The PDK used here is IHP SG13G2 with a modified .lib file: the timing, capacitance and power values were changed, while the .lef, .gds and wire RC files are unchanged. All results below are for the modified .lib, and differ from what the original PDK gives.

`config.mk`:
```
export PLATFORM = ihp-sg13g2
export DESIGN_NAME = if_fetch_stage
export DESIGN_NICKNAME = d
export VERILOG_FILES = /design/src/rtl/if_fetch_stage.sv
export SDC_FILE = /design/constraint.sdc
export NUM_CORES = 1
export LEC_CHECK = 0
export ABC_AREA = 1
export BUFFER_PORTS_ARGS = -buffer_cell sg13g2_buf_2
export CORE_AREA = 18 18 188 191
export CTS_BUF_LIST = sg13g2_buf_8
export DETAILED_ROUTE_END_ITERATION = 8
export DIE_AREA = 0 0 206 209
export LIB_FILES = /design/modified/sg13g2_stdcell_typ_1p20V_25C.lib
export PLACE_DENSITY = 0.92
export SLEW_MARGIN = 30
export SYNTH_ARGS = -nofsm -noshare
export SYNTH_HDL_FRONTEND = slang
export SYNTH_SLANG_ARGS = --single-unit
```
`constraint.sdc`:
```
create_clock -name clk_i -period 8.85 [get_ports clk_i]
set_input_delay 0.4425 -clock clk_i [delete_from_list [all_inputs] [get_ports clk_i]]
set_output_delay 0.4425 -clock clk_i [all_outputs]
set_load 0.02 [all_outputs]
```
`src/rtl/if_fetch_stage.sv`:
```
// Instruction fetch stage: PC register, imem req/ack handshake, one-entry skid buffer, IF/ID register.
// Optional macro FETCH_BUBBLE_CNT_EN adds fetch_bubble_cnt_o, a saturating count of non-idle bubble cycles.
module if_fetch_stage #(
    parameter int                 ADDR_W   = 32,
    parameter int                 INST_W   = 32,
    parameter logic [ADDR_W-1:0]  RESET_PC = 32'h0000_0000
) (
    input  logic              clk_i,
    input  logic              rst_i,
    input  logic              start_i,
    input  logic              hold_i,
    input  logic              flush_i,
    input  logic [ADDR_W-1:0] branch_target_i,
    output logic              imem_req_o,
    output logic [ADDR_W-1:0] imem_addr_o,
    input  logic              imem_ack_i,
    input  logic [INST_W-1:0] imem_data_i,
    output logic [ADDR_W-1:0] pc_o,
    output logic [ADDR_W-1:0] if_id_pc_o,
    output logic [INST_W-1:0] if_id_inst_o,
    output logic              if_id_valid_o
`ifdef FETCH_BUBBLE_CNT_EN
    ,
    output logic [31:0]       fetch_bubble_cnt_o
`endif
);

    typedef enum logic [1:0] {
        IDLE  = 2'd0,
        FETCH = 2'd1,
        HELD  = 2'd2
    } fetchState_t;

    fetchState_t       state,         stateNext;
    logic [ADDR_W-1:0] pc,            pcNext;
    logic [ADDR_W-1:0] ifIdPc,        ifIdPcNext;
    logic [INST_W-1:0] ifIdInst,      ifIdInstNext;
    logic              ifIdValid,     ifIdValidNext;
    logic [INST_W-1:0] skidInst,      skidInstNext;
    logic [ADDR_W-1:0] skidPc,        skidPcNext;
    logic              squash,        squashNext;
    logic [ADDR_W-1:0] latchedTarget, latchedTargetNext;
    logic              imemReq;
    logic [ADDR_W-1:0] pcPlus4;

    assign pcPlus4 = pc + ADDR_W'(4);

    // NOTE: every signal this block writes gets a default first, so no path can infer a latch.
    always_comb begin
        stateNext         = state;
        pcNext            = pc;
        ifIdPcNext        = ifIdPc;
        ifIdInstNext      = ifIdInst;
        ifIdValidNext     = ifIdValid;
        skidInstNext      = skidInst;
        skidPcNext        = skidPc;
        squashNext        = squash;
        latchedTargetNext = latchedTarget;
        imemReq           = 1'b0;

        unique case (state)
            IDLE: begin
                if (start_i) stateNext = FETCH;
            end

            FETCH: begin
                imemReq = 1'b1;
                if (imem_ack_i) begin
                    if (squash) begin
                        // Response belongs to a squashed request; a newer flush overrides the saved target.
                        squashNext = 1'b0;
                        pcNext     = flush_i ? branch_target_i : latchedTarget;
                        if (flush_i || !hold_i) begin
                            ifIdInstNext  = '0;
                            ifIdValidNext = 1'b0;
                        end
                    end else if (flush_i) begin
                        pcNext        = branch_target_i;
                        ifIdInstNext  = '0;
                        ifIdValidNext = 1'b0;
                    end else if (hold_i) begin
                        skidInstNext = imem_data_i;
                        skidPcNext   = pcPlus4;
                        pcNext       = pcPlus4;
                        stateNext    = HELD;
                    end else begin
                        ifIdPcNext    = pcPlus4;
                        ifIdInstNext  = imem_data_i;
                        ifIdValidNext = 1'b1;
                        pcNext        = pcPlus4;
                    end
                end else if (flush_i) begin
                    // The in-flight request still completes on the old address; remember where to go next.
                    latchedTargetNext = branch_target_i;
                    squashNext        = 1'b1;
                    ifIdInstNext      = '0;
                    ifIdValidNext     = 1'b0;
                end else if (!hold_i) begin
                    ifIdInstNext  = '0;
                    ifIdValidNext = 1'b0;
                end
            end

            HELD: begin
                if (flush_i) begin
                    pcNext        = branch_target_i;
                    ifIdInstNext  = '0;
                    ifIdValidNext = 1'b0;
                    stateNext     = FETCH;
                end else if (!hold_i) begin
                    ifIdPcNext    = skidPc;
                    ifIdInstNext  = skidInst;
                    ifIdValidNext = 1'b1;
                    stateNext     = FETCH;
                end
            end

            default: stateNext = IDLE;
        endcase
    end

    // NOTE: sequential state uses non-blocking assignments so every register samples pre-edge values.
    always_ff @(posedge clk_i or posedge rst_i) begin
        if (rst_i) begin
            state         <= IDLE;
            pc            <= RESET_PC;
            ifIdPc        <= '0;
            ifIdInst      <= '0;
            ifIdValid     <= 1'b0;
            skidInst      <= '0;
            skidPc        <= '0;
            squash        <= 1'b0;
            latchedTarget <= '0;
        end else begin
            state         <= stateNext;
            pc            <= pcNext;
            ifIdPc        <= ifIdPcNext;
            ifIdInst      <= ifIdInstNext;
            ifIdValid     <= ifIdValidNext;
            skidInst      <= skidInstNext;
            skidPc        <= skidPcNext;
            squash        <= squashNext;
            latchedTarget <= latchedTargetNext;
        end
    end

`ifdef FETCH_BUBBLE_CNT_EN
    logic [31:0] bubbleCnt;

    always_ff @(posedge clk_i or posedge rst_i) begin
        if (rst_i) begin
            bubbleCnt <= '0;
        end else if (state != IDLE && !ifIdValid && bubbleCnt != 32'hFFFF_FFFF) begin
            bubbleCnt <= bubbleCnt + 32'd1;
        end
    end

    assign fetch_bubble_cnt_o = bubbleCnt;
`endif

    assign imem_req_o    = imemReq;
    assign imem_addr_o   = pc;
    assign pc_o          = pc;
    assign if_id_pc_o    = ifIdPc;
    assign if_id_inst_o  = ifIdInst;
    assign if_id_valid_o = ifIdValid;

endmodule

```
`ihp-sg13g2_excerpts/config.mk`:
```
# From ihp-sg13g2/config.mk (excerpt)
# The design's config.mk overrides what is set with ?=.
export DONT_USE_CELLS += \
sg13g2_lgcp_1 \
sg13g2_sighold \
sg13g2_slgcp_1 \
sg13g2_dfrbp_2
export IO_PLACER_V ?= Metal2
export IO_PLACER_H ?= Metal3
export MIN_ROUTING_LAYER    ?= Metal2
export MAX_ROUTING_LAYER    ?= Metal5
```
`ihp-sg13g2_excerpts/tech.lef`:
```
# From ihp-sg13g2/lef/sg13g2_tech.lef (excerpt)
LAYER Metal2
  TYPE ROUTING ;
  DIRECTION VERTICAL ;
  PITCH 0.48 ;
  WIDTH 0.20 ;
END Metal2
LAYER Metal3
  TYPE ROUTING ;
  DIRECTION HORIZONTAL ;
  PITCH 0.42 ;
  WIDTH 0.20 ;
END Metal3
LAYER Metal4
  TYPE ROUTING ;
  DIRECTION VERTICAL ;
  PITCH 0.48 ;
  WIDTH 0.20 ;
END Metal4
LAYER Metal5
  TYPE ROUTING ;
  DIRECTION HORIZONTAL ;
  PITCH 0.42 ;
  WIDTH 0.20 ;
END Metal5
# From ihp-sg13g2/lef/sg13g2_stdcell.lef (excerpt)
SITE CoreSite
  CLASS CORE ;
  SIZE 0.48 BY 3.78 ;
END CoreSite
```
`ihp-sg13g2_excerpts/setRC.tcl`:
```
# From ihp-sg13g2/setRC.tcl (excerpt)
# kohm/um and pF/um, for estimates until the routed wires are extracted.
set_layer_rc -layer Metal2 -resistance 2.53519E-03 -capacitance 1.69121E-04
set_layer_rc -layer Metal3 -resistance 1.54329E-03 -capacitance 1.82832E-04
set_layer_rc -layer Metal4 -resistance 6.31424E-04 -capacitance 1.66454E-04
set_layer_rc -layer Metal5 -resistance 6.84051E-04 -capacitance 8.57431E-05
set_wire_rc -signal -resistance 2.07259E-03 -capacitance 1.73072E-04
set_wire_rc -clock -resistance 2.48603E-03 -capacitance 1.44812E-04
```
`ihp-sg13g2_excerpts/modified/cells.lib`:
```
/* modified .lib (not the original values) */
/* An excerpt, not the whole library; the values are the modified ones that the flow read. It holds,
   for a selection of cell families, the type with the most instances after synthesis of the first
   run. Some cells of the worst setup path after layout of the first run are included. Some of that
   path's arcs have their delay table, with only the index points near the path's slews and loads.
   The other tables are samples, cut to their first index points. Everything else is left out. */
/* /design/modified/sg13g2_stdcell_typ_1p20V_25C.lib (modified) */
library (sg13g2_stdcell_typ_1p20V_25C) {
  delay_model : table_lookup;
  capacitive_load_unit (1,pf);
  leakage_power_unit : "1pW";
  time_unit : "1ns";
  voltage_unit : "1V";
  input_threshold_pct_fall : 50;
  input_threshold_pct_rise : 50;
  nom_voltage : 1.2;
  output_threshold_pct_fall : 50;
  output_threshold_pct_rise : 50;
  slew_lower_threshold_pct_fall : 20;
  slew_lower_threshold_pct_rise : 20;
  slew_upper_threshold_pct_fall : 80;
  slew_upper_threshold_pct_rise : 80;
  power_lut_template (POWER_7x7ds1) {
    variable_1 : input_transition_time;
    variable_2 : total_output_net_capacitance;
  }
  lu_table_template (TIMING_DELAY_7x7ds1) {
    variable_1 : input_net_transition;
    variable_2 : total_output_net_capacitance;
  }
  power_lut_template (passive_POWER_7x1ds1) {
    variable_1 : input_transition_time;
  }
  cell (sg13g2_a21oi_1) {
    area : 9.072;
    cell_leakage_power : 83.5682;
    pin (Y) {
      direction : "output";
      function : "!((A1*A2)+B1)";
      max_capacitance : 0.3;
      timing () {
        related_pin : "A1";
        timing_sense : negative_unate;
        timing_type : combinational;
        cell_rise (TIMING_DELAY_7x7ds1) {
          index_1 ("0.0186, 0.0966, 0.174");
          index_2 ("0.001, 0.0234, 0.039");
          values ( \
            "0.0431574, 0.164407, 0.247237", \
            "0.066836, 0.194269, 0.277489", \
            "0.0797977, 0.219376, 0.303655" \
          );
        }
      }
    }
    pin (A1) {
      direction : "input";
      capacitance : 0.00337559;
    }
    pin (A2) {
      direction : "input";
      capacitance : 0.00341543;
    }
    pin (B1) {
      direction : "input";
      capacitance : 0.00322368;
    }
  }
  cell (sg13g2_and2_1) {
    area : 9.072;
    cell_leakage_power : 130.73;
    pin (X) {
      direction : "output";
      function : "(A*B)";
      max_capacitance : 0.3;
      timing () {
        related_pin : "A";
        timing_sense : positive_unate;
        timing_type : combinational;
        cell_rise (TIMING_DELAY_7x7ds1) {
          index_1 ("0.0186, 0.0966, 0.174");
          index_2 ("0.001, 0.0234, 0.039");
          values ( \
            "0.052375, 0.106715, 0.14124", \
            "0.0778049, 0.132914, 0.167379", \
            "0.0944927, 0.150254, 0.184898" \
          );
        }
      }
    }
    pin (A) {
      direction : "input";
      capacitance : 0.00294937;
    }
    pin (B) {
      direction : "input";
      capacitance : 0.0029419;
    }
  }
  cell (sg13g2_buf_1) {
    area : 7.2576;
    cell_leakage_power : 109.214;
    pin (X) {
      direction : "output";
      function : "A";
      max_capacitance : 0.3;
      timing () {
        related_pin : "A";
        timing_sense : positive_unate;
        timing_type : combinational;
        cell_rise (TIMING_DELAY_7x7ds1) {
          index_1 ("0.0186, 0.0966");
          index_2 ("0.001, 0.0234, 0.039");
          values ( \
            "0.05318, 0.123387, 0.170013", \
            "0.0887825, 0.159674, 0.206376" \
          );
        }
      }
    }
    pin (A) {
      direction : "input";
      capacitance : 0.00262553;
    }
  }
  cell (sg13g2_dfrbpq_1) {
    area : 48.9888;
    cell_leakage_power : 495.201;
    pin (Q) {
      direction : "output";
      function : "IQ";
      max_capacitance : 0.3;
      timing () {
        related_pin : "CLK";
        timing_sense : non_unate;
        timing_type : rising_edge;
        cell_rise (TIMING_DELAY_7x7ds1) {
          index_1 ("0.0186, 0.0966");
          index_2 ("0.039, 0.0648, 0.108");
          values ( \
            "0.296657, 0.377151, 0.511038", \
            "0.33951, 0.419604, 0.553579" \
          );
        }
      }
    }
    pin (CLK) {
      direction : "input";
      capacitance : 0.00265889;
      internal_power () {
        rise_power (passive_POWER_7x1ds1) {
          index_1 ("0.0186, 0.0966, 0.174");
          values ( \
            "0.00817463, 0.00788877, 0.00790831" \
          );
        }
      }
    }
    pin (D) {
      direction : "input";
      capacitance : 0.00136284;
    }
    pin (RESET_B) {
      direction : "input";
      capacitance : 0.00488319;
    }
    ff (IQ,IQN) {
      clear : "RESET_B'";
      clocked_on : "CLK";
      next_state : "D";
    }
  }
  cell (sg13g2_inv_1) {
    area : 5.4432;
    cell_leakage_power : 76.8639;
    pin (Y) {
      direction : "output";
      function : "!(A)";
      max_capacitance : 0.3;
      timing () {
        related_pin : "A";
        timing_sense : negative_unate;
        timing_type : combinational;
        cell_rise (TIMING_DELAY_7x7ds1) {
          index_1 ("0.0186, 0.0966, 0.174");
          index_2 ("0.001, 0.0234, 0.039");
          values ( \
            "0.0201534, 0.083199, 0.125574", \
            "0.0390367, 0.124831, 0.168895", \
            "0.0484701, 0.157809, 0.207012" \
          );
        }
      }
    }
    pin (A) {
      direction : "input";
      capacitance : 0.00329757;
    }
  }
  cell (sg13g2_mux2_1) {
    area : 18.144;
    cell_leakage_power : 243.876;
    pin (X) {
      direction : "output";
      function : "(!S*A0)+(S*A1)";
      max_capacitance : 0.3;
      timing () {
        related_pin : "A0";
        timing_sense : positive_unate;
        timing_type : combinational;
        cell_rise (TIMING_DELAY_7x7ds1) {
          index_1 ("0.0186, 0.0966");
          index_2 ("0.001, 0.0234");
          values ( \
            "0.0839835, 0.159055", \
            "0.121735, 0.19716" \
          );
        }
      }
    }
    pin (A0) {
      direction : "input";
      capacitance : 0.00222444;
    }
    pin (A1) {
      direction : "input";
      capacitance : 0.00230769;
    }
    pin (S) {
      direction : "input";
      capacitance : 0.00404025;
    }
  }
  cell (sg13g2_nand2_1) {
    area : 7.2576;
    cell_leakage_power : 63.3716;
    pin (Y) {
      direction : "output";
      function : "!(A*B)";
      max_capacitance : 0.3;
      timing () {
        related_pin : "A";
        timing_sense : negative_unate;
        timing_type : combinational;
        cell_fall (TIMING_DELAY_7x7ds1) {
          index_1 ("0.174, 0.3294, 0.6408");
          index_2 ("0.001, 0.0234");
          values ( \
            "0.0670882, 0.205222", \
            "0.0850007, 0.262298", \
            "0.110403, 0.346519" \
          );
        }
      }
      internal_power () {
        related_pin : "B";
        rise_power (POWER_7x7ds1) {
          index_1 ("0.0186, 0.0966");
          index_2 ("0.001, 0.0234, 0.039");
          values ( \
            "0.0013427, 0.00144426, 0.00142727", \
            "0.0012377, 0.00135056, 0.00135414" \
          );
        }
      }
    }
    pin (A) {
      direction : "input";
      capacitance : 0.00227988;
    }
    pin (B) {
      direction : "input";
      capacitance : 0.00235271;
    }
  }
  cell (sg13g2_nor2_1) {
    area : 7.2576;
    cell_leakage_power : 87.8989;
    pin (Y) {
      direction : "output";
      function : "!(A+B)";
      max_capacitance : 0.3;
    }
    pin (A) {
      direction : "input";
      capacitance : 0.00279743;
    }
    pin (B) {
      direction : "input";
      capacitance : 0.00268554;
    }
  }
  cell (sg13g2_nor3_2) {
    area : 16.3296;
    pin (Y) {
      direction : "output";
      function : "!(A+B+C)";
      max_capacitance : 0.6;
      timing () {
        related_pin : "C";
        timing_sense : negative_unate;
        timing_type : combinational;
        cell_rise (TIMING_DELAY_7x7ds1) {
          index_1 ("0.0966, 0.174, 0.3294");
          index_2 ("0.001, 0.0468");
          values ( \
            "0.0625747, 0.254555", \
            "0.075412, 0.282103", \
            "0.0930492, 0.335527" \
          );
        }
      }
    }
    pin (A) {
      direction : "input";
      capacitance : 0.00529891;
    }
    pin (B) {
      direction : "input";
      capacitance : 0.00529166;
    }
    pin (C) {
      direction : "input";
      capacitance : 0.0051261;
    }
  }
  cell (sg13g2_o21ai_1) {
    area : 9.072;
    cell_leakage_power : 96.2464;
    pin (Y) {
      direction : "output";
      function : "!((A1+A2)*B1)";
      max_capacitance : 0.3;
      timing () {
        related_pin : "A1";
        timing_sense : negative_unate;
        timing_type : combinational;
        cell_rise (TIMING_DELAY_7x7ds1) {
          index_1 ("0.0186, 0.0966, 0.174");
          index_2 ("0.001, 0.0234");
          values ( \
            "0.0634994, 0.212446", \
            "0.0905809, 0.24323", \
            "0.10819, 0.269577" \
          );
        }
      }
      internal_power () {
        related_pin : "B1";
        rise_power (POWER_7x7ds1) {
          index_1 ("0.0186, 0.0966");
          index_2 ("0.001, 0.0234");
          values ( \
            "0.00110473, 0.00143974", \
            "0.00100468, 0.00128577" \
          );
        }
      }
    }
    pin (A1) {
      direction : "input";
      capacitance : 0.00330412;
    }
    pin (A2) {
      direction : "input";
      capacitance : 0.00327379;
    }
    pin (B1) {
      direction : "input";
      capacitance : 0.00314544;
    }
  }
  cell (sg13g2_xnor2_1) {
    area : 14.5152;
    cell_leakage_power : 194.767;
    pin (Y) {
      direction : "output";
      function : "!(A^B)";
      max_capacitance : 0.3;
      timing () {
        related_pin : "B";
        timing_sense : non_unate;
        timing_type : combinational;
        cell_rise (TIMING_DELAY_7x7ds1) {
          index_1 ("0.0186, 0.0966, 0.174");
          index_2 ("0.001, 0.0234");
          values ( \
            "0.0575108, 0.219856", \
            "0.0920357, 0.263792", \
            "0.113688, 0.305606" \
          );
        }
      }
    }
    pin (A) {
      direction : "input";
      capacitance : 0.00427256;
    }
    pin (B) {
      direction : "input";
      capacitance : 0.00386712;
    }
  }
}
```
The following results are with the modified .lib, not the original.
The excerpt's cells in the synthesized netlist of the first run
{"cell_type": "dfrbpq_1", "count": 196, "area_um2": 9601.8}
{"cell_type": "nand2_1", "count": 157, "area_um2": 1139.4}
{"cell_type": "o21ai_1", "count": 149, "area_um2": 1351.7}
{"cell_type": "inv_1", "count": 103, "area_um2": 560.6}
{"cell_type": "buf_1", "count": 100, "area_um2": 725.8}
{"cell_type": "nor2_1", "count": 79, "area_um2": 573.4}
{"cell_type": "a21oi_1", "count": 78, "area_um2": 707.6}
{"cell_type": "mux2_1", "count": 36, "area_um2": 653.2}
{"cell_type": "xnor2_1", "count": 15, "area_um2": 217.7}
{"cell_type": "nor3_2", "count": 4, "area_um2": 65.3}
{"cell_type": "and2_1", "count": 4, "area_um2": 36.3}
{"cell_type": "other types (16)", "count": 151, "area_um2": 1692.5}
{"cell_type": "total", "count": 1072, "area_um2": 17325.4}

Worst setup path after layout of the first run, arc by arc
Loads are pin plus wire capacitance. Wire resistance can move a delay away from a plain table lookup.
{"block": "layout_path_start", "kind": "reg2reg", "launch_clk_at_ns": 0.3491}
{"cell_type": "dfrbpq_1", "pins": "CLK to Q", "edge_in_out": "rise to rise", "input_wire_delay_ns": 0.0000, "input_slew_ns": 0.0330, "output_load_pF": 0.0410, "arc_delay_ns": 0.3105, "out_arrival_ns": 0.6596}
{"cell_type": "nand2_2", "pins": "A to Y", "edge_in_out": "rise to fall", "input_wire_delay_ns": 0.0001, "input_slew_ns": 0.1914, "output_load_pF": 0.0212, "arc_delay_ns": 0.1308, "out_arrival_ns": 0.7905}
{"cell_type": "nor3_2", "pins": "C to Y", "edge_in_out": "fall to rise", "input_wire_delay_ns": 0.0004, "input_slew_ns": 0.1024, "output_load_pF": 0.0251, "arc_delay_ns": 0.1650, "out_arrival_ns": 0.9559}
{"cell_type": "nand4_1", "pins": "A to Y", "edge_in_out": "rise to fall", "input_wire_delay_ns": 0.0004, "input_slew_ns": 0.1725, "output_load_pF": 0.0232, "arc_delay_ns": 0.3057, "out_arrival_ns": 1.2620}
{"cell_type": "nor3_2", "pins": "C to Y", "edge_in_out": "fall to rise", "input_wire_delay_ns": 0.0003, "input_slew_ns": 0.2914, "output_load_pF": 0.0228, "arc_delay_ns": 0.1997, "out_arrival_ns": 1.4620}
{"cell_type": "nand4_1", "pins": "A to Y", "edge_in_out": "rise to fall", "input_wire_delay_ns": 0.0003, "input_slew_ns": 0.1838, "output_load_pF": 0.0181, "arc_delay_ns": 0.2632, "out_arrival_ns": 1.7255}
{"cell_type": "nor3_2", "pins": "C to Y", "edge_in_out": "fall to rise", "input_wire_delay_ns": 0.0002, "input_slew_ns": 0.2452, "output_load_pF": 0.0114, "arc_delay_ns": 0.1341, "out_arrival_ns": 1.8597}
{"cell_type": "nand3_1", "pins": "A to Y", "edge_in_out": "rise to fall", "input_wire_delay_ns": 0.0001, "input_slew_ns": 0.1196, "output_load_pF": 0.0312, "arc_delay_ns": 0.2793, "out_arrival_ns": 2.1391}
{"cell_type": "nor3_2", "pins": "C to Y", "edge_in_out": "fall to rise", "input_wire_delay_ns": 0.0009, "input_slew_ns": 0.2799, "output_load_pF": 0.0262, "arc_delay_ns": 0.2145, "out_arrival_ns": 2.3545}
{"cell_type": "nand2b_2", "pins": "B to Y", "edge_in_out": "rise to fall", "input_wire_delay_ns": 0.0004, "input_slew_ns": 0.2010, "output_load_pF": 0.0052, "arc_delay_ns": 0.0786, "out_arrival_ns": 2.4335}
{"cell_type": "xnor2_1", "pins": "B to Y", "edge_in_out": "fall to rise", "input_wire_delay_ns": 0.0000, "input_slew_ns": 0.0578, "output_load_pF": 0.0197, "arc_delay_ns": 0.2141, "out_arrival_ns": 2.6476}
{"cell_type": "nand2_1", "pins": "A to Y", "edge_in_out": "rise to fall", "input_wire_delay_ns": 0.0003, "input_slew_ns": 0.2287, "output_load_pF": 0.0052, "arc_delay_ns": 0.1016, "out_arrival_ns": 2.7496}
{"cell_type": "nand2b_2", "pins": "B to Y", "edge_in_out": "fall to rise", "input_wire_delay_ns": 0.0000, "input_slew_ns": 0.0753, "output_load_pF": 0.0068, "arc_delay_ns": 0.0452, "out_arrival_ns": 2.7948}
{"cell_type": "nand2_2", "pins": "A to Y", "edge_in_out": "rise to fall", "input_wire_delay_ns": 0.0001, "input_slew_ns": 0.0349, "output_load_pF": 0.0040, "arc_delay_ns": 0.0398, "out_arrival_ns": 2.8347}
{"block": "layout_capture", "arrival_time_ns": 2.8348, "required_time_ns": 9.0637, "path_slack_ns": 6.2289}

The following results are with the modified .lib, not the original.
==> results.yml, run 1 <==
run_status:
  status: "finished, violations left"
  violations: "fanout limit"
grt:
  grt_pass1_wl_microns: 62400
  grtUsageTotal_pct: 12.5
  antenna_found_initial: 0
  grt_max_degree: 17
  grt.overflow.total: 0
  grt_pass1_vias: 8797
setup_path:
  cp_top_family: "simple AND/OR/NAND/NOR gates"
  required_ns: 9.06
  startpoint_type: "flop"
  critical_path_class: "reg -> reg"
  max_stage_delay_ns: 0.31
  worstSetupEndpointType: "flop"
  crit_top_cell: "nor3_2"
  crit_arrival_ns: 2.83
  crit_slowest_cell: "dfrbpq_1"
  crit_fanout: 6
  path_cells: "nand2_2, nor3_2, nand4_1, nor3_2, nand4_1, nor3_2, nand3_1, nor3_2, nand2b_2, xnor2_1, nand2_1, nand2b_2, nand2_2"
  crit_buf_inv: 0
finish:
  finalNetCount: 1408
  post-route-util_pct: 70.7
  regArea_sq_um: 9600
  syn2layout_area_growth_pct: 17.6
  fillerInstances: 1188
  layoutNonFillerInstCount: 1340
  final_cell_area_sq_um: 20400
  drive_gt1_share_pct: 20.0
  multiInputGateArea_sq_um: 6340
  antenna_cells: 0
power:
  sequentialPowerShare_pct: 47.3
  p_leak_nw: 741
  p_clk_share_pct: 17.7
  swShare_pct: 38.7
  p_switching_mw: 1.23
  power_mw: 3.19
  p_comb_share_pct: 35.0
  vdd_drop_max_v: 0.00238
  p_int_mw: 1.95
  power.density_nw_per_um2: 156
clocking:
  cts_made_buffers: 49
  ctsHoldBuffers: 0
  clock-sinks: 196
  clockBufferDepth: 3
  cts_tree: "built"
  path_clk_slew_ns: 0.03
  cts_root_buf: "buf_8"
  clock_latency_ns: 0.35
  htreeDepth: 5
  cts-resized-gates: 0
  cts_setup_buffers: 0
detailed_routing:
  post_drt_wl_per_cell_microns: 30.5
  vias: 8805
  wl_microns: 40900
  viasPerCell: 6.57
  ant_nets: 0
  drt-pass1-iter-count: 5
  drtIter0Drc: 685
  drc_errors: 0
floorplanning:
  floorplan.initialDensity_pct: 60.1
  rows: 45
  core_sq_um: 28800
  chipHeight_microns: 209
  dieArea_sq_um: 43100
  die_w_microns: 206
  boundaryPins: 200
  taps: 0
sta:
  drv_fanout: 1
  max_freq_mhz: 382
  period_share_pct: 29.6
  hold_violations: 0
  setup-tns-final_ns: 0
  setup_viol: 0
  maxSlewViolCount: 0
  rsz0062_at_grt: "no"
  fin_crit_ns: 2.62
  relSlewSlack_pct: 86.5
  skew_ns: 0.00857
  worst_pin_slew_ns: 0.339
yosys:
  synth_cell_types: 27
  synth_common_cells: "196 x dfrbpq_1, 157 x nand2_1, 149 x o21ai_1"
  netlist_instances: 1072
  synthFlopType: "dfrbpq_1"
  synth_area_leaders: "dfrbpq_1 55%, o21ai_1 7.8%, nand2_1 6.6%"
  ys.warnings.count: 1
  yosysTopAreaCell: "dfrbpq_1"
  ys_seq_area_share_pct: 55.4
  avgSynthCellArea_sq_um: 16.2
  syn_area_sq_um: 17300
  synth_top_area_share_pct: 55.4
  syn-num-nets: 1142
  ys_ff_latch: 196
  yosysMostFrequentCell: "dfrbpq_1"
place:
  hpwl_microns: 31100
  place_area_sq_um: 19200
  place.gp.congestion: 0.574
  post-place-cells: 1287
  port_buffers: 199
min_path:
  hold_path_class: "in -> reg"
flow_run:
  drv_cap: 0
## metrics by stage
stage,hold WS (ns),worst slack (ns)
3_3_place_gp,0.296,6.55
6_report,0.308,6.23
3_5_place_dp,0.304,6.42
2_1_floorplan,0.286,4.98
5_1_grt,0.278,6.01
4_1_cts,0.286,6.32
## sequential cells by signal, summed over array words and instances (netlist names)
register and cells:
if_id_inst_o 32, if_id_pc_o 32, if_id_valid_o 1, imem_addr_o 32, latchedTarget 32, skidInst 32
skidPc 32, squash 1, state 2
## final cells by class
cell class,count,share of cell area (%)
sequential,196,47.1
multi-input combinational,666,31.1
timing repair buffer,322,13.2
clock buffer,49,5.67
inverter,103,2.75
clock inverter,4,0.107
## cell usage in the layout, fill, tap and decap left out
cell	Yosys	final
mux2_1	36	36
nor3_2	4	4
nand4_1	5	5
nor2_1	79	79
inv_1	103	107
nor2b_2	1	1
a221oi_1	12	12
nand2b_2	2	2
nand2b_1	7	7
buf_1	100	123
buf_8	0	49
xor2_1	1	1
a21o_1	17	17
nor3_1	5	5
buf_2	1	199
nor2_2	3	3
nand2_2	10	10
nand2_1	157	157
and2_1	4	4
a21oi_1	78	78
nor2b_1	2	2
and3_1	3	3
a22oi_1	56	56
nand3_1	20	20
o21ai_1	149	149
xnor2_1	15	15
dfrbpq_1	196	196
## power by group through the flow
stage                     clock (mW)  sequential [mW]  combinational (mW)
after global placement             0             1.48                1.04
final                          0.564             1.51                1.12
after CTS                      0.562             1.50                1.11
after floorplan                    0             1.56               0.594
after detailed placement           0             1.50                1.08
after global routing           0.596             1.54                1.23
## final timing paths
check                      slack [ns]                  startpoint                            end  cells past startpoint
min reg2reg                      0.31   if_id_valid_o$_DFFE_PP0P_      if_id_valid_o$_DFFE_PP0P_                      2
max in group asynchronous        7.04                       rst_i  latchedTarget[28]$_DFFE_PP0P_                      7
min                              0.31          branch_target_i[9]   latchedTarget[9]$_DFFE_PP0P_                      3
min in group asynchronous        0.49                       rst_i     if_id_pc_o[27]$_DFFE_PP0P_                      2
max reg2reg                      6.23  imem_addr_o[2]$_DFFE_PP0P_     if_id_pc_o[31]$_DFFE_PP0P_                     13
max                              6.23  imem_addr_o[2]$_DFFE_PP0P_     if_id_pc_o[31]$_DFFE_PP0P_                     13
## per-layer routing
layer	vias to the layer above	track usage, %	wire length (microns)
Metal5	-	0	45
Metal4	6	1.01	2850
Metal3	421	19.0	17600
Metal2	4137	31.3	20400
Metal1	4241	-	-
## tightest hold or removal path: stages
cell	delay, ns
buf_2	0.07
inv_1	0.04
o21ai_1	0.06
## cell families after synthesis
kind of cell / Yosys count / share of synthesized area, %
multiplexers: 36 / 3.77
AO/OA/AOI/OAI: 312 / 17.6
AND/OR/NAND/NOR: 302 / 13.8
XOR/XNOR: 16 / 1.34
buffers and inverters: 210 / 7.98
flip-flops: 196 / 55.4
Power figures use the tool's default switching activity.
==> run 2: changes to the inputs <==
Settings changed: CORE_AREA 18 18 188 191 to 18 18 204 207, DIE_AREA 0 0 206 209 to 0 0 222 225, PLACE_DENSITY 0.92 to 0.82.
Clock period 8.85 ns to 2.2 ns, I/O delays scaled along.
The following results are with the modified .lib, not the original.
==> results.yml, run 2 (synthesized netlist as in run 1, its figures left out) <==
clocking:
  cts_tree: "built"
  clock_latency_ns: 0.35
  path_clk_slew_ns: 0.03
  clockBufferDepth: 3
  cts_made_buffers: 49
  clock-sinks: 196
  htreeDepth: 5
  cts_root_buf: "buf_8"
detailed_routing:
  drtIter0Drc: 646
  vias: 8919
  drt-pass1-iter-count: 5
  wl_metal4_microns: 2160
  viasPerCell: 6.34
  wl_metal3_microns: 18300
  ant_nets: 0
  post_drt_wl_per_cell_microns: 30.4
  wl_microns: 42700
  wl_metal2_microns: 22200
  drc_errors: 0
setup_path:
  worstSetupEndpointType: "flop"
  required_ns: 2.42
  crit_fanout: 6
  critical_path_class: "reg -> reg"
  crit_arrival_ns: 2.36
  startpoint_type: "flop"
sta:
  worst_pin_slew_ns: 0.353
  relSlewSlack_pct: 85.9
  rsz0062_at_grt: "yes"
  maxSlewViolCount: 0
  period_share_pct: 97.3
  max_freq_mhz: 467
  drv_fanout: 1
  skew_ns: 0.00890
  setup_viol: 0
  fin_crit_ns: 2.14
  hold_violations: 0
power:
  p_leak_nw: 1070
  vdd_drop_max_v: 0.0118
  power.density_nw_per_um2: 608
run_status:
  violations: "fanout limit"
  status: "finished, violations left"
floorplanning:
  die_w_microns: 222
  taps: 0
  floorplan.initialDensity_pct: 50.4
  chipHeight_microns: 225
  boundaryPins: 200
  core_sq_um: 34400
  rows: 49
  dieArea_sq_um: 50000
finish:
  final_common_cell: "buf_2"
  regArea_sq_um: 9610
  layoutNonFillerInstCount: 1406
  layout_common_cells: "206 x buf_2, 194 x dfrbpq_1, 157 x nand2_1"
  multiInputGateArea_sq_um: 6350
  final_cell_area_sq_um: 21300
  fillerInstances: 1704
  finalNetCount: 1474
  syn2layout_area_growth_pct: 22.9
  drive_gt1_share_pct: 20.0
  antenna_cells: 0
grt:
  grt_pass1_wl_microns: 64900
  grt_pass1_vias: 8893
  antenna_found_initial: 0
  grt_max_degree: 17
  grtUsageTotal_pct: 11.1
  grt.overflow.total: 0
place:
  hpwl_microns: 32100
  post-place-cells: 1299
  port_buffers: 199
  place_area_sq_um: 19300
  place.gp.congestion: 0.568
min_path:
  hold_path_class: "in -> reg"
flow_run:
  drv_cap: 0
==> run 2: final timing paths <==
path,start,end,slack (ns),cells after the start
setup reg to reg,imem_addr_o[3]$_DFFE_PP0P_,imem_addr_o[31]$_DFFE_PP0P_,0.06,15
hold reg to reg,latchedTarget[9]$_DFFE_PP0P_,latchedTarget[9]$_DFFE_PP0P_,0.31,2
min in group asynchronous,rst_i,imem_addr_o[31]$_DFFE_PP0P_,0.22,3
setup / recovery,imem_addr_o[3]$_DFFE_PP0P_,imem_addr_o[31]$_DFFE_PP0P_,0.06,15
max in group asynchronous,rst_i,latchedTarget[2]$_DFFE_PP0P_,1.36,5
hold / removal,branch_target_i[24],latchedTarget[24]$_DFFE_PP0P_,0.02,3
==> run 2: metal layers <==
| metal | part of all wire [%] | track usage [%] |
|---|---|---|
| Metal5 | 0.091 | 0 |
| Metal2 | 52 | 28.1 |
| Metal3 | 43 | 17.2 |
| Metal4 | 5.0 | 0.353 |
==> run 2: critical path, cell delays in order, from the launching register on <==
cell and delay, ns:
dfrbpq_2 0.23, nand2_2 0.08, nor3_2 0.16, nand4_1 0.20
nor3_2 0.17, nand4_1 0.20, nor3_2 0.12, nand3_1 0.11
buf_4 0.12, nor3_2 0.16, nand2b_2 0.07, xnor2_1 0.15
buf_2 0.13, nor2_2 0.03, nor2b_2 0.06, nor2_2 0.03
==> run 2: repair_timing <==
| action | CTS | global route |
|---|---|---|
| hold buffers | 44 | 0 |
| hold endpoints to repair | 74 | 0 |
| resized for setup | 0 | 4 |
| setup buffers | 0 | 10 |
| setup endpoints to repair | 0 | 16 |
==> run 2: power by group <==
| group | switching, mW | internal (mW) | total [mW] |
|---|---|---|---|
| combinational | 3.25 | 1.36 | 4.61 |
| sequential | 0.710 | 5.31 | 6.02 |
| clock | 1.05 | 1.24 | 2.30 |
| total | 5.01 | 7.92 | 12.9 |
==> run 2: cell type report <==
| cell class | instances | share of cell area (%) |
|---|---|---|
| Timing Repair Buffer | 388 | 16.9 |
| Multi-Input combinational cell | 666 | 29.8 |
| Clock buffer | 49 | 5.43 |
| Sequential cell | 196 | 45.1 |
| Clock inverter | 4 | 0.102 |
| Inverter | 103 | 2.65 |
==> run 2: through the flow <==
step           hold slack (ns)  setup TNS (ns)  total power, mW  util [%]  worst slack (ns)
2_1_floorplan            0.231               0             8.62         -             0.232
3_3_place_gp             0.297               0             10.3      56.1             0.279
3_5_place_dp             0.305               0             10.5      56.1             0.109
4_1_cts                0.00221               0             12.8      61.6            0.0951
5_1_grt                0.00648          -0.182             13.7      61.9           -0.0648
6_report                0.0217               0             12.9      61.9            0.0592
==> run 3: changes to the inputs <==
Settings changed: CORE_AREA 18 18 204 207 to 18 18 170 248, DIE_AREA 0 0 222 225 to 0 0 188 266.
The following results are with the modified .lib, not the original.
==> results.yml, run 3 (synthesized netlist as in run 1, its figures left out) <==
run_status:
  status: "finished, violations left"
  violations: "fanout limit"
setup_path:
  crit_top_cell: "nor3_2"
  path_cells: "inv_1, nor3_2, nand4_1, nor3_2, nand4_1, nor3_2, nand3_1, buf_4, nor3_2, nand2b_2, xnor2_1, buf_1, a21oi_1"
  critical_path_class: "reg -> reg"
  startpoint_type: "flop"
  cp_top_family: "simple AND/OR/NAND/NOR gates"
  required_ns: 2.41
  max_stage_delay_ns: 0.24
  crit_slowest_cell: "dfrbpq_1"
  crit_fanout: 6
  worst-r2r-cell-count: 13
  crit_arrival_ns: 2.30
  crit_buf_inv: 3
  worstSetupEndpointType: "flop"
  path_depth: 13
sta:
  hold_violations: 0
  setup_viol: 0
  drv_fanout: 1
  relSlewSlack_pct: 88.5
  worst_pin_slew_ns: 0.289
  period_share_pct: 95.1
  fin_crit_ns: 2.09
  max_freq_mhz: 478
  skew_ns: 0.00794
  maxSlewViolCount: 0
detailed_routing:
  drtIter0Drc: 739
  post_drt_wl_per_cell_microns: 28.9
  wl_microns: 41000
  vias: 9002
  ant_nets: 0
  drt-pass1-iter-count: 5
  viasPerCell: 6.34
  drc_errors: 0
clocking:
  clock-sinks: 196
  cts_root_buf: "buf_8"
  clockBufferDepth: 3
  htreeDepth: 5
  cts_tree: "built"
  clock_latency_ns: 0.35
  path_clk_slew_ns: 0.03
  cts_made_buffers: 49
power:
  vdd_drop_max_v: 0.00902
  p_leak_nw: 1050
  power.density_nw_per_um2: 600
floorplanning:
  rows: 60
  dieArea_sq_um: 50000
  floorplan.initialDensity_pct: 50.4
  boundaryPins: 200
  chipHeight_microns: 266
  taps: 0
  core_sq_um: 34400
  die_w_microns: 188
place:
  port_buffers: 199
  place_area_sq_um: 19400
  hpwl_microns: 31500
  post-place-cells: 1313
  place.gp.congestion: 0.548
finish:
  layoutNonFillerInstCount: 1420
  drive_gt1_share_pct: 20.1
  finalNetCount: 1488
  antenna_cells: 0
  final_cell_area_sq_um: 21400
  syn2layout_area_growth_pct: 23.7
  layout_common_cells: "213 x buf_2, 196 x dfrbpq_1, 157 x nand2_1"
  final_common_cell: "buf_2"
grt:
  grt_max_degree: 17
  grt_pass1_wl_microns: 61900
  grt.overflow.total: 0
  grtUsageTotal_pct: 10.8
  antenna_found_initial: 0
  grt_pass1_vias: 8688
min_path:
  hold_path_depth: 3
  hold_path_class: "in -> reg"
flow_run:
  drv_cap: 0
==> run 3: changes by cell type in the layout (fill, tap and decap cells not counted), moves of 2 or more <==
cell      change
buf_1         +4
buf_2         +7
dfrbpq_1      +2
dfrbpq_2      -2
==> run 3: final timing paths <==
check | slack (ns) | start | end
setup / recovery | 0.11 | imem_addr_o[4]$_DFFE_PP0P_ | skidPc[31]$_DFFE_PP0P_
hold / removal | 0.03 | branch_target_i[1] | imem_addr_o[1]$_DFFE_PP0P_
setup reg to reg | 0.11 | imem_addr_o[4]$_DFFE_PP0P_ | skidPc[31]$_DFFE_PP0P_
hold reg to reg | 0.31 | if_id_valid_o$_DFFE_PP0P_ | if_id_valid_o$_DFFE_PP0P_
max in group asynchronous | 1.32 | rst_i | skidInst[24]$_DFFE_PP0P_
min in group asynchronous | 0.07 | rst_i | skidInst[2]$_DFFE_PP0P_
==> run 3: per-stage QoR <==
stage	hold WS (ns)	total power [mW]	utilization (%)	worst slack (ns)	setup TNS [ns]
after floorplan	0.231	8.62	-	0.232	0
after global placement	0.296	10.3	56.5	0.243	0
after detailed placement	0.303	10.5	56.5	0.136	0
after CTS	0.00772	12.8	62.1	0.116	0
after global routing	0.0100	13.6	62.3	-0.0283	-0.0663
final	0.0299	12.9	62.3	0.109	0
==> run 3: routing by layer <==
metal / GRT usage, % / up-vias / routed length, microns
Metal5: 0 / - / 37
Metal3: 15.2 / 384 / 16600
Metal1: - / 4413 / -
Metal4: 0.544 / 4 / 2770
Metal2: 29.5 / 4201 / 21500
==> run 3: tightest hold or removal path, stage by stage <==
cell,delay (ns)
buf_2,0.07
a22oi_1,0.09
a21oi_1,0.07
==> run 3: what timing repair did <==
action,CTS,global route
hold buffers,45,0
setup buffers,0,9
endpoints found under the setup margin,0,6
endpoints found under the hold margin,76,0
gates resized for setup,0,0
==> run 3: area by class of cell <==
class | count | area [sq um]
sequential | 196 | 9600
multi-input combinational | 666 | 6340
timing repair buffer | 402 | 3740
fill | 1708 | 13000
clock buffer | 49 | 1160
clock inverter | 4 | 21.8
inverter | 103 | 562
==> run 3: where the power goes <==
part           switching, mW  internal, mW
logic                   3.19          1.40
clock network           1.03          1.24
registers              0.680          5.31
